File: config.mk
export PLATFORM = asap7
export DESIGN_NAME = mips_fetch_queue
export DESIGN_NICKNAME = d
export VERILOG_FILES = /design/src/rtl/mips_fetch_queue.sv
export SDC_FILE = /design/constraint.sdc
export NUM_CORES = 1
export LEC_CHECK = 0
export BUFFER_PORTS_ARGS = -buffer_cell BUFx2_ASAP7_75t_R
export CAP_MARGIN = 20
export CORE_MARGIN = 2
export CORE_UTILIZATION = 45
export CORNER = BC
export CTS_CLUSTER_DIAMETER = 10
export DETAILED_ROUTE_END_ITERATION = 7
export GPL_TIMING_DRIVEN = 0
export MAX_ROUTING_LAYER = M5
export PLACE_DENSITY = 0.68
export SLEW_MARGIN = 15
export SYNTH_ARGS = -nofsm -noshare
export SYNTH_HDL_FRONTEND = slang
export SYNTH_SLANG_ARGS = --single-unit
File: constraint.sdc
# times in ps, capacitances in fF
create_clock -name clk1 -period 468 [get_ports clk1]
set_clock_uncertainty 20 [all_clocks]
set_input_delay 23.4 -clock clk1 [delete_from_list [all_inputs] [get_ports clk1]]
set_output_delay 23.4 -clock clk1 [all_outputs]
set_load 2 [all_outputs]
File: src/rtl/mips_fetch_queue.sv
// Instruction-fetch front end: fetches words over a req/ack port into a show-ahead FIFO
// feeding decode. Taken-branch redirects flush and restart fetch; halt stops fetch for good.
module mips_fetch_queue #(
    parameter int unsigned DEPTH = 4,
    parameter int unsigned AW    = 10
) (
    input  logic                       clk1,
    input  logic                       rst_n,
    output logic                       imem_req,
    output logic [AW-1:0]              imem_addr,
    input  logic                       imem_ack,
    input  logic [31:0]                imem_rdata,
    input  logic                       redirect_valid,
    input  logic [AW-1:0]              redirect_pc,
    input  logic                       halt,
    output logic                       id_valid,
    input  logic                       id_ready,
    output logic [31:0]                id_ir,
    output logic [31:0]                id_npc,
    output logic [$clog2(DEPTH+1)-1:0] count
);

    localparam int unsigned PW = $clog2(DEPTH);
    localparam int unsigned CW = $clog2(DEPTH + 1);

    typedef enum logic [1:0] {StBoot, StFetch, StHalted} state_e;

    state_e        state_q, state_d;
    logic [AW-1:0] fetch_pc_q, fetch_pc_d;
    logic [PW-1:0] rd_ptr_q, rd_ptr_d;
    logic [PW-1:0] wr_ptr_q, wr_ptr_d;
    logic [CW-1:0] count_q, count_d;
    logic [31:0]   ir_mem  [DEPTH];
    logic [AW-1:0] npc_mem [DEPTH];
    logic          push;
    logic          pop;
    logic [AW-1:0] pc_inc;

    always_comb begin
        state_d = state_q;
        case (state_q)
            StBoot:   state_d = StFetch;
            StFetch:  if (halt) state_d = StHalted;
            StHalted: state_d = StHalted;
            default:  state_d = StBoot;
        endcase
    end

    // Request depends only on registers, so memory sees a stable request for the whole cycle.
    assign imem_req  = (state_q == StFetch) && (count_q < CW'(DEPTH));
    assign imem_addr = fetch_pc_q;
    assign pc_inc    = fetch_pc_q + AW'(1);

    // Redirect wins over everything: same-cycle ack and pop are both dropped.
    assign push = imem_req && imem_ack && !redirect_valid;
    assign pop  = id_valid && id_ready && !redirect_valid;

    always_comb begin
        fetch_pc_d = fetch_pc_q;
        rd_ptr_d   = rd_ptr_q;
        wr_ptr_d   = wr_ptr_q;
        count_d    = count_q;
        if (redirect_valid) begin
            fetch_pc_d = redirect_pc;
            rd_ptr_d   = '0;
            wr_ptr_d   = '0;
            count_d    = '0;
        end else begin
            if (push) begin
                fetch_pc_d = pc_inc;
                wr_ptr_d   = wr_ptr_q + PW'(1);
            end
            if (pop) begin
                rd_ptr_d = rd_ptr_q + PW'(1);
            end
            count_d = count_q + CW'(push) - CW'(pop);
        end
    end

    always_ff @(posedge clk1 or negedge rst_n) begin
        if (!rst_n) begin
            state_q    <= StBoot;
            fetch_pc_q <= '0;
            rd_ptr_q   <= '0;
            wr_ptr_q   <= '0;
            count_q    <= '0;
        end else begin
            state_q    <= state_d;
            fetch_pc_q <= fetch_pc_d;
            rd_ptr_q   <= rd_ptr_d;
            wr_ptr_q   <= wr_ptr_d;
            count_q    <= count_d;
        end
    end

    // Storage needs no reset: outputs are masked whenever the FIFO is empty.
    always_ff @(posedge clk1) begin
        if (push) begin
            ir_mem[wr_ptr_q]  <= imem_rdata;
            npc_mem[wr_ptr_q] <= pc_inc;
        end
    end

    assign id_valid = (count_q != '0);
    assign id_ir    = id_valid ? ir_mem[rd_ptr_q] : 32'h0;
    assign id_npc   = id_valid ? 32'(npc_mem[rd_ptr_q]) : 32'h0;
    assign count    = count_q;

endmodule

# --- Word-level counts from Yosys, hierarchy flattened ---
# Memories as Yosys holds them, arrays and structs flattened.
# Cells that the tools add are included.
op_classes:
  muxes: 13
  reduce_logical: 10
  addsub: 5
  n_eq_ne: 3
  magnitude_cmp: 1
op_table:
  columns: ["op", "count"]
  rows:
  - ["32-bit two-way mux", 1]
  - ["10-bit two-way mux", 3]
  - ["10-bit by 1-bit adder with 10-bit output, second input constant", 1]
  - ["2-bit two-way mux", 5]
  - ["2-bit case mux with 3 select lines", 1]
  - ["1-bit logical AND", 5]
  - ["2-bit by 1-bit adder with 2-bit output, second input constant", 2]
  - ["2-bit nonzero test", 2]
  - ["3-bit by 1-bit adder with 3-bit output", 1]
  - ["3-bit < comparator, second input constant", 1]
  - ["3-bit two-way mux", 1]
  - ["3-bit nonzero test", 1]
  - ["3-bit by 1-bit subtractor with 3-bit output", 1]
  - ["2-bit by 1-bit equality test with 1-bit output, second input constant", 1]
  - ["2-bit equality test, second input constant", 1]
  - ["2-bit zero test", 1]
  - ["1-bit two-way mux", 2]
  - ["2-bit inequality test, second input constant", 1]
  - ["1-bit zero test", 1]
totals:
  input_bits: 48
  out_inout_bits: 79
  ram_bits: 168
  n_memories: 2
  elab_cells: 39
  reg_bits: 19
mem_list:
  columns: ["memory", "depth", "word_bits", "rd", "rd_ports_with_merged_regs", "wr", "line", "text"]
  rows:
  - ["ir_mem", 4, 32, 1, 0, 1, "33", "logic [31:0] ir_mem [DEPTH];"]
  - ["npc_mem", 4, 10, 1, 0, 1, "34", "logic [AW-1:0] npc_mem [DEPTH];"]

# --- Longest topological paths before layout ---
# Gate-level depths: netlist (run 1).
logic_depth:
  depth_word: 7
  depth_mapped: 8
  ltp_nobuf: 7

# --- Worst setup path after synthesis (run 1) ---
# OpenSTA, ideal clock, no wires.
synth_timing:
  path_type: "reg2reg"
  startpoint: "reg state_q[0]"
  endpoint: "reg count_q[2] (netlist: count[2])"
  path_stages_with_launch: 8
  arrival_time_ps: 214.2
  path_buffers: 0
  slack_ps: 219.1
  path_cell_list: "DFFASRHQNx1 INVx1 AND3x1 XNOR2x2 OR3x1 FAx1 MAJx2 AND2x2"
synth_via:
  elab_chain_cells: 7
synth_rtl:
  columns: ["item", "line", "text"]
  rows:
  - ["start: declaration", "28", "state_e state_q, state_d;"]
  - ["start signal: assignment", "82", "state_q <= StBoot;"]
  - ["start signal: assignment", "88", "state_q <= state_d;"]
  - ["2-bit by 1-bit equality test with 1-bit output", "50", "assign imem_req = (state_q == StFetch) && (count_q < CW'(DEPTH));"]
  - ["1-bit logical AND", "50", null]
  - ["1-bit logical AND (2 in a row)", "55", "assign push = imem_req && imem_ack && !redirect_valid;"]
  - ["3-bit by 1-bit adder with 3-bit output", "76", "count_d = count_q + CW'(push) - CW'(pop);"]
  - ["3-bit by 1-bit subtractor with 3-bit output", "76", null]
  - ["3-bit two-way mux", "63", "if (redirect_valid) begin"]
  - ["via count_d[2]", "32", "logic [CW-1:0] count_q, count_d;"]
  - ["end signal: assignment", "92", "count_q <= count_d;"]
  - ["end: declaration", "32", null]
# The timed path passes the listed nets, and every way through them passes these cells.
# A chain may end at the register's enable or synchronous reset.

# --- Worst setup path after layout (run 1) ---
layout_timing:
  startpoint: "reg rd_ptr_q[0]"
  endpoint: "out id_ir[14]"
layout_via:
  elab_chain_cells: 2
layout_rtl:
  columns: ["item", "line", "text"]
  rows:
  - ["start: declaration", "30", "logic [PW-1:0] rd_ptr_q, rd_ptr_d;"]
  - ["start signal: assignment", "90", "rd_ptr_q <= rd_ptr_d;"]
  - ["memory 4 x 32 bit", null, null]
  - ["32-bit two-way mux", "105", "assign id_ir = id_valid ? ir_mem[rd_ptr_q] : 32'h0;"]
  - ["end: declaration", "18", "output logic [31:0] id_ir,"]
# Every way passes these cells.

==> results of run 1 <==
-- power by group through the flow --
stage	logic (uW)	registers, uW	clock network (uW)
after floorplan	970	1030	0
after CTS	1310	1020	518
after detailed placement	1210	1040	0
after global routing	1370	1030	534
after global placement	1210	1040	0
final	1310	1020	516
-- worst max path at each step --
stage	cells after the start	from	endpoint
final	7	rd_ptr_q[0]	id_ir[14]
after global routing	7	rd_ptr_q[0]	id_ir[15]
after CTS	7	rd_ptr_q[0]	id_ir[26]
after detailed placement	7	state_q[0]	count[2]
after global placement	7	state_q[0]	count[2]
after floorplan	7	state_q[0]	count[2]
-- final cells by class --
type                            instances  area (um^2)  share of cell area [%]
Multi-Input combinational cell        643        63.89                   37.15
Sequential cell                       187        56.19                   32.68
Timing Repair Buffer                  346        25.22                   14.67
Buffer                                109        8.165                   4.748
Inverter                              168        7.363                   4.282
Clock buffer                           19        3.922                   2.281
Tap cell                              126        3.674                   2.137
Tie cell                               41        1.793                   1.043
Clock inverter                         13        1.735                   1.009
-- cells by family after synthesis --
group / count (synthesis)
AND/OR/NAND/NOR: 294
XOR/XNOR: 16
AO/OA/AOI/OAI: 331
flip-flops: 187
buffers and inverters: 277
other: 2
adder cells (fa/ha/maj): 2
-- metal layers --
layer | GRT usage, % | vias up | wire length (um)
M1 | - | 4402 | -
M2 | 20.42 | 5888 | 1324
M3 | 18.69 | 653 | 1704
M4 | 2.903 | 95 | 351
M5 | 2.088 | 0 | 96
M6 | - | 0 | 0
M7 | - | - | 0
-- critical path: stages (launching register included) --
cell and delay [ps]:
DFFASRHQNx1 40, BUFx2 24, BUFx2 28, BUFx2 34, NAND2x1 9, OA211x2 27
OA21x2 17, BUFx2 15
-- state kept, by name, summed over array words and instances, names as in the netlist --
name,count
state_q,2
count,3
ir_mem,128
npc_mem,40
rd_ptr_q,2
wr_ptr_q,2
imem_addr,10
-- stage by stage --
stage | cells | total power (uW)
CTS | 1650 | 2849
global route | 1652 | 2939
global placement | 1376 | 2251
detailed placement | 1376 | 2258
floorplan | 1148 | 2004
finish | 1652 | 2845
-- cell usage after synthesis, drive strengths merged, types with 3 or more instances --
library cell    n  area (um^2)
AND2           48        4.199
AND3           80        6.998
AND4            3       0.3062
AO21          117        10.25
AO31            3       0.6998
AOI21          18        2.100
BUF           109        8.165
DFFASRHQN      19        7.203
DFFHQN        168        48.99
INV           168        7.363
NAND2          92        8.048
NOR2            7       0.6124
OA21           88        8.981
OA211          85        9.914
OAI21          16        1.866
OR2             5       0.4374
OR3            49        4.287
OR4             4       0.4228
XNOR2          16        2.595
-- timing repair --
action                                 in CTS  in global routing
gates resized for setup                     0                  0
endpoints found under the hold margin     166                  2
hold buffers                              242                  2
==> impl_metrics.json, run 1 <==
{
  "cts_tree": "done",
  "fin_crit_sh_pct": 65.48,
  "drc": 0,
  "syn_avg_cell_area_um2": 0.1224,
  "htree_levels": 4,
  "setup.worst_path.end_class": "primary output",
  "first_pass_iters": 4,
  "slew_viol_final": 0,
  "outcome": "complete, no violations",
  "num_antenna_cells": 0,
  "core_um2": 293.9,
  "synth_simple_gate_area_share_pct": 19.49,
  "yosysUniqueCellTypes": 37,
  "boundaryPins": 127,
  "clk_pin_slew_worst_paths_ps": 16,
  "min_period_ps": 306.4,
  "cts_buffers": 17,
  "start_kind": "flop",
  "worstSetupPathType": "reg -> out",
  "seqPwrFrac_pct": 36.0,
  "fin_nets": 1562,
  "drt-wirelength-per-cell_um": 2.104,
  "combPwrFrac_pct": 45.9,
  "hold_viol_final": 0,
  "p_sw_share_pct": 34.96,
  "fmax_mhz": 3263,
  "synth_compound_area_share_pct": 25.43,
  "num_vias": 11040,
  "yosysWarnings": 1,
  "synth_xor_area_share_pct": 1.913,
  "synthAdderAreaFrac_pct": 0.2471,
  "fin_util_pct": 58.50,
  "postLayoutCellArea_um2": 172.0,
  "slew_headroom_pct": 75.50,
  "cell_internal_pwr_uw": 1850,
  "r2r_cells": 7,
  "tightest_slew_ps": 78.41,
  "dieArea_um2": 456.5,
  "crit_fanout": 10,
  "ys_ff_latch": 187,
  "clock_path_buffers": 2,
  "dp.final_hpwl_um": 2335,
  "overflow": 0,
  "rsz0062_at_grt": "no",
  "synth_comb_area_leader": "compound AO/OA/AOI/OAI gates",
  "root_buffer": "BUFx4",
  "start_util_pct": 46.17,
  "row_count": 63,
  "synth_area_um2": 135.7,
  "dp_slack_ps": 205.8,
  "drive_above_1_share_pct": 48.43,
  "area_growth_pct": 26.72,
  "cts_sinks": 187,
  "die_h_um": 21.37,
  "reg2reg_to": "count[2]",
  "worstReg2RegStart": "state_q[0]",
  "r2r_slack_ps": 203,
  "grt_pass1_wl_um": 5319,
  "antenna_left": 0,
  "power_density_nw_per_um2": 16540,
  "postSynth.asyncResetShare_pct": 10.16,
  "grt_pass1_vias": 10150,
  "tns_ps": 0,
  "cp.arrival_ps": 263,
  "clk_latency_ps": 66,
  "power.switching_uw": 994.6,
  "routed_via_density": 6.682,
  "die_x_um": 21.37,
  "placedInstanceArea_um2": 148.5,
  "ys.flop_type": "DFFHQNx1",
  "cp_data_required_time_ps": 425,
  "final_common_cell": "BUFx2",
  "gp_congestion": 0.6116,
  "grt_max_degree": 20,
  "cts_setup_buffers": 0,
  "holdWs_ps": 1.760,
  "max_cap_viol_count": 0,
  "peakVddDrop_v": 0.004787,
  "layout_common_cells": "446 x BUFx2, 168 x DFFHQNx1, 167 x INVx1, 116 x AO21x1, 92 x NAND2x1",
  "yosysSeqAreaShare_pct": 41.41,
  "grt_use_total_pct": 11.85,
  "port_buffers": 102,
  "syn_inst": 1109,
  "clock_power_share_pct": 18.1,
  "wirelength_um": 3475,
  "drt_iter0_markers": 281,
  "fin_ws_ps": 161.6,
  "timing.final.setup_violations": 0,
  "hold_class": "in -> async",
  "p_leak_uw": 0.1126,
  "fillers": 1586
}
(Power assumes the default switching activity.)
==> run 2: changes to the inputs <==
==> constraint.sdc (replaced) <==
# times in ps, capacitances in fF
create_clock -name clk1 -period 320 [get_ports clk1]
set_clock_uncertainty 20 [all_clocks]
set_input_delay 16 -clock clk1 [delete_from_list [all_inputs] [get_ports clk1]]
set_output_delay 16 -clock clk1 [all_outputs]
set_load 2 [all_outputs]
==> run 2 against run 1 <==
Compared with the run above: global-route usage rose by 0.16 points; die area did not move; final cell count rose by 1.5%; sequential power rose by 47%; sequential share of layout area fell by 0.33 points; clock power rose by 47%; utilization rose by 0.60 points; critical endpoint unchanged; sequential cell count did not move; register-to-register slack got worse by 150 ps; via count rose by 0.67%; highest routed layer unchanged; combinational power rose by 47%.
==> impl_metrics.json, run 2 (synthesized netlist as in run 1, its figures left out) <==
{
  "cp.arrival_ps": 263,
  "tightest_slew_ps": 74.83,
  "layout_common_cells": "470 x BUFx2, 168 x DFFHQNx1, 167 x INVx1, 116 x AO21x1, 92 x NAND2x1",
  "clk_pin_slew_worst_paths_ps": 15,
  "tns_ps": 0,
  "start_util_pct": 46.17,
  "area_growth_pct": 28.01,
  "htree_levels": 4,
  "r2r_slack_ps": 55,
  "peakVddDrop_v": 0.007062,
  "outcome": "complete, no violations",
  "power_density_nw_per_um2": 24080,
  "first_pass_iters": 4,
  "dieArea_um2": 456.5,
  "root_buffer": "BUFx4",
  "fin_crit_sh_pct": 93.53,
  "drc": 0,
  "cp_data_required_time_ps": 284,
  "worstReg2RegStart": "state_q[0]",
  "fin_cells": 1676,
  "hold_viol_final": 0,
  "row_count": 63,
  "grt_use_total_pct": 12.02,
  "fin_util_pct": 59.10,
  "cts_buffers": 17,
  "die_h_um": 21.37,
  "worstSetupPathType": "reg -> out",
  "top_register": "ir_mem",
  "cts_tree": "done",
  "reg2reg_to": "count[2]",
  "postLayoutCellArea_um2": 173.7,
  "port_buffers": 102,
  "antenna_left": 0,
  "hold_path_depth": 7,
  "grt_pass1_vias": 10340,
  "fmax_mhz": 3341,
  "gp_congestion": 0.6116,
  "min_period_ps": 299.3,
  "final_common_cell": "BUFx2",
  "routed_via_density": 6.630,
  "setup.worst_path.end_class": "primary output",
  "die_x_um": 21.37,
  "wirelength_um": 3505,
  "clock_path_buffers": 2,
  "fin_nets": 1586,
  "overflow": 0,
  "boundaryPins": 127,
  "p_leak_uw": 0.1137,
  "cts_sinks": 187,
  "drt_iter0_markers": 271,
  "cts_setup_buffers": 0,
  "start_kind": "flop",
  "place_inst": 1376,
  "num_antenna_cells": 0,
  "max_cap_viol_count": 0,
  "grt_max_degree": 20,
  "hold_class": "in -> reg",
  "placedInstanceArea_um2": 148.5,
  "drt-wirelength-per-cell_um": 2.091,
  "slew_viol_final": 0,
  "rsz0062_at_grt": "no",
  "drive_above_1_share_pct": 49.23,
  "hold_end": "imem_addr[2]",
  "num_vias": 11110,
  "largest_reg_flops": 128,
  "timing.final.setup_violations": 0,
  "grt_pass1_wl_um": 5391,
  "hold_start": "redirect_pc[2]",
  "dp.final_hpwl_um": 2335,
  "slew_headroom_pct": 76.61,
  "crit_fanout": 10,
  "r2r_cells": 7,
  "clk_latency_ps": 66,
  "finalPower_uw": 4183,
  "core_um2": 293.9
}
-- run 2: routing by layer --
metal	share of wire [%]	GRT usage [%]	up-vias	wire, um
M7	0	-	-	0
M6	0	-	0	0
M5	2.9	2.140	0	100
M4	10	2.895	96	361
M3	49	19.10	670	1724
M2	38	20.54	5896	1319
M1	-	-	4450	-
-- run 2: final cells by class --
class,count,area [um^2]
multi-input combinational,643,63.89
clock inverter,13,1.735
tie,41,1.793
timing repair buffer,370,26.97
fill,1575,120.2
sequential,187,56.19
tap,126,3.674
clock buffer,19,3.922
buffer,109,8.165
inverter,168,7.363
-- run 2: repair_timing --
action,4_1_cts,5_1_grt
hold buffers,268,0
endpoints found under the hold margin,168,0
resized for setup,0,0
-- run 2: through the flow --
stage	setup WS (ps)	hold slack (ps)
final	20.69	1.331
after detailed placement	57.85	5.477
after global placement	57.58	5.368
after CTS	21.20	0.1399
after global routing	13.07	0.4522
after floorplan	71.14	-20.90
-- run 2: where the power goes --
group	internal, uW	switching [uW]
sequential	1340	160
clock	376	380
combinational	1010	921
-- run 2: worst max-delay path, stage by stage, from the launching register on --
cell	delay, ps
DFFASRHQNx1	40
BUFx2	24
BUFx2	28
BUFx2	34
NAND2x1	9
OA211x2	27
OA21x2	17
BUFx2	15
-- run 2: how the worst max path moves through the flow --
stage	to	slack, ps	startpoint	depth (start not counted)
floorplan	count[2]	71	state_q[0]	7
global placement	count[2]	58	state_q[0]	7
detailed placement	count[2]	58	state_q[0]	7
CTS	id_ir[26]	21	rd_ptr_q[0]	7
global route	id_ir[15]	13	rd_ptr_q[0]	7
finish	id_ir[14]	21	rd_ptr_q[0]	7
==> run 3: changes to the inputs <==
--- a/config.mk
+++ b/config.mk
@@ -15,6 +15,7 @@
 export GPL_TIMING_DRIVEN = 0
 export MAX_ROUTING_LAYER = M5
 export PLACE_DENSITY = 0.68
+export RECOVER_POWER = 25
 export SLEW_MARGIN = 15
 export SYNTH_ARGS = -nofsm -noshare
 export SYNTH_HDL_FRONTEND = slang
==> run 3 against run 2 <==
Compared with the run above: cell area decreased by 0.30%; critical path depth unchanged; utilization decreased by 0.18 points; power decreased by 0.19%; critical path type unchanged; register-to-register slack improved by 2 ps; setup slack got worse by 0.38 ps; wire length about the same; hold slack got worse by 0.62 ps; clock-buffer cell count unchanged; clock power about the same; largest cell class unchanged; sequential cell count unchanged; fmax decreased by 0.13%.
==> impl_metrics.json, run 3 (synthesized netlist as in run 1, its figures left out) <==
{
  "crit_fanout": 10,
  "first_pass_iters": 4,
  "setup.worst_path.end_class": "primary output",
  "cts_buffers": 17,
  "rsz0062_at_grt": "no",
  "hold_class": "in -> reg",
  "start_util_pct": 46.17,
  "drc": 0,
  "routed_via_density": 6.646,
  "peakVddDrop_v": 0.007074,
  "min_period_ps": 299.7,
  "start_kind": "flop",
  "final_common_cell": "BUFx2",
  "row_count": 63,
  "fillers": 1580,
  "hold_viol_final": 0,
  "critical_path.top_delay_family": "buffers and inverters",
  "fin_nets": 1586,
  "dieArea_um2": 456.5,
  "grt_use_total_pct": 12.02,
  "timing.final.setup_violations": 0,
  "crit_chain": "BUFx2, BUFx2, BUFx2, NAND2x1, OA211x2, OA21x2, BUFx2",
  "area_growth_pct": 27.62,
  "postLayoutCellArea_um2": 173.2,
  "htree_levels": 4,
  "outcome": "complete, no violations",
  "wirelength_um": 3508,
  "grt_max_degree": 20,
  "slew_viol_final": 0,
  "cp_slowest_cell": "DFFASRHQNx1",
  "overflow": 0,
  "fin_cells": 1676,
  "gp_congestion": 0.6116,
  "worst-path-stages": 7,
  "power_density_nw_per_um2": 24110,
  "num_antenna_cells": 0,
  "crit_path_max_incr_delay_ps": 40,
  "hold_path_depth": 7,
  "cp_num_buf_inv": 4,
  "finalPower_uw": 4175,
  "slew_headroom_pct": 76.59,
  "die_h_um": 21.37,
  "antenna_left": 0,
  "die_x_um": 21.37,
  "worstSetupPathType": "reg -> out",
  "top_register": "ir_mem",
  "root_buffer": "BUFx4",
  "port_buffers": 102,
  "postCtsResizedCells": 0,
  "layout_common_cells": "475 x BUFx2, 168 x DFFHQNx1, 167 x INVx1, 116 x AO21x1, 92 x NAND2x1",
  "tns_ps": 0,
  "drt_iter0_markers": 277,
  "clk_latency_ps": 67,
  "clk_pin_slew_worst_paths_ps": 15,
  "core_um2": 293.9,
  "num_vias": 11140,
  "drive_above_1_share_pct": 49.03,
  "cp.arrival_ps": 264,
  "clock_path_buffers": 2,
  "place_inst": 1376,
  "boundaryPins": 127,
  "placedInstanceArea_um2": 148.5,
  "dp.final_hpwl_um": 2335,
  "drt-wirelength-per-cell_um": 2.093,
  "cp_data_required_time_ps": 284,
  "cts_tree": "done",
  "largest_reg_flops": 128,
  "cp_common_cell": "BUFx2",
  "max_cap_viol_count": 0,
  "grt_pass1_wl_um": 5391,
  "grt_pass1_vias": 10340,
  "r2r_cells": 7,
  "tightest_slew_ps": 74.91,
  "cts_sinks": 187,
  "fmax_mhz": 3337,
  "fin_crit_sh_pct": 93.65,
  "p_leak_uw": 0.1132
}
[run 3: cell count changes in the layout (fill, tap and decap cells not counted)]
cell    delta
BUFx6f     -1
BUFx4f     -1
AND5x2     -2
OR4x2      -1
AND5x1     +2
BUFx2      +5
OR4x1      +1
BUFx3      -3
[run 3: worst paths after layout]
check / startpoint / endpoint / slack (ps)
worst max-delay path: rd_ptr_q[0] / id_ir[14] / 20
worst min-delay path: redirect_pc[2] / imem_addr[2] / 0.7
worst max register to register: state_q[0] / count[2] / 57
worst min register to register: npc_mem[2][6] / npc_mem[2][6] / 15
max in group asynchronous: rst_n / rd_ptr_q[1] / 251
min in group asynchronous: rst_n / imem_addr[3] / 6
[run 3: layout make-up]
| type | count | area [um^2] | share of cell area (%) |
|---|---|---|---|
| tap | 126 | 3.674 | 2.122 |
| clock inverter | 13 | 1.735 | 1.002 |
| tie | 41 | 1.793 | 1.036 |
| timing repair buffer | 370 | 26.97 | 15.58 |
| multi-input combinational | 643 | 63.53 | 36.68 |
| inverter | 168 | 7.363 | 4.252 |
| sequential | 187 | 56.19 | 32.45 |
| clock buffer | 19 | 3.922 | 2.265 |
| buffer | 109 | 8.004 | 4.622 |
[run 3: layer usage]
layer,global-route usage [%],wire (um),vias up
M2,20.54,1326,5918
M1,-,-,4451
M5,2.140,102,0
M6,-,0,0
M7,-,0,-
M3,19.10,1723,670
M4,2.895,355,99
[run 3: power by group]
part | internal, uW | switching [uW]
combinational | 1000 | 920
sequential | 1340 | 159
clock | 376 | 378
[run 3: what timing repair did]
| item | in CTS | in global routing |
|---|---|---|
| setup buffers | 0 | 0 |
| hold buffers | 268 | 0 |
| hold endpoints to repair | 168 | 0 |
[run 3: tightest hold or removal path, stage by stage]
cell    delay (ps)
BUFx2           10
BUFx2           12
BUFx2           12
OR2x2           15
BUFx2           12
OA21x2          11
BUFx2           12
[run 3: metrics by stage]
stage | utilization (%) | setup slack [ps] | hold WS, ps
after floorplan | - | 71.14 | -20.90
after global placement | 50.53 | 57.58 | 5.368
after detailed placement | 50.53 | 57.85 | 5.477
after CTS | 59.10 | 21.20 | 0.1399
after global routing | 58.92 | 13.07 | 0.4522
final | 58.92 | 20.31 | 0.7089
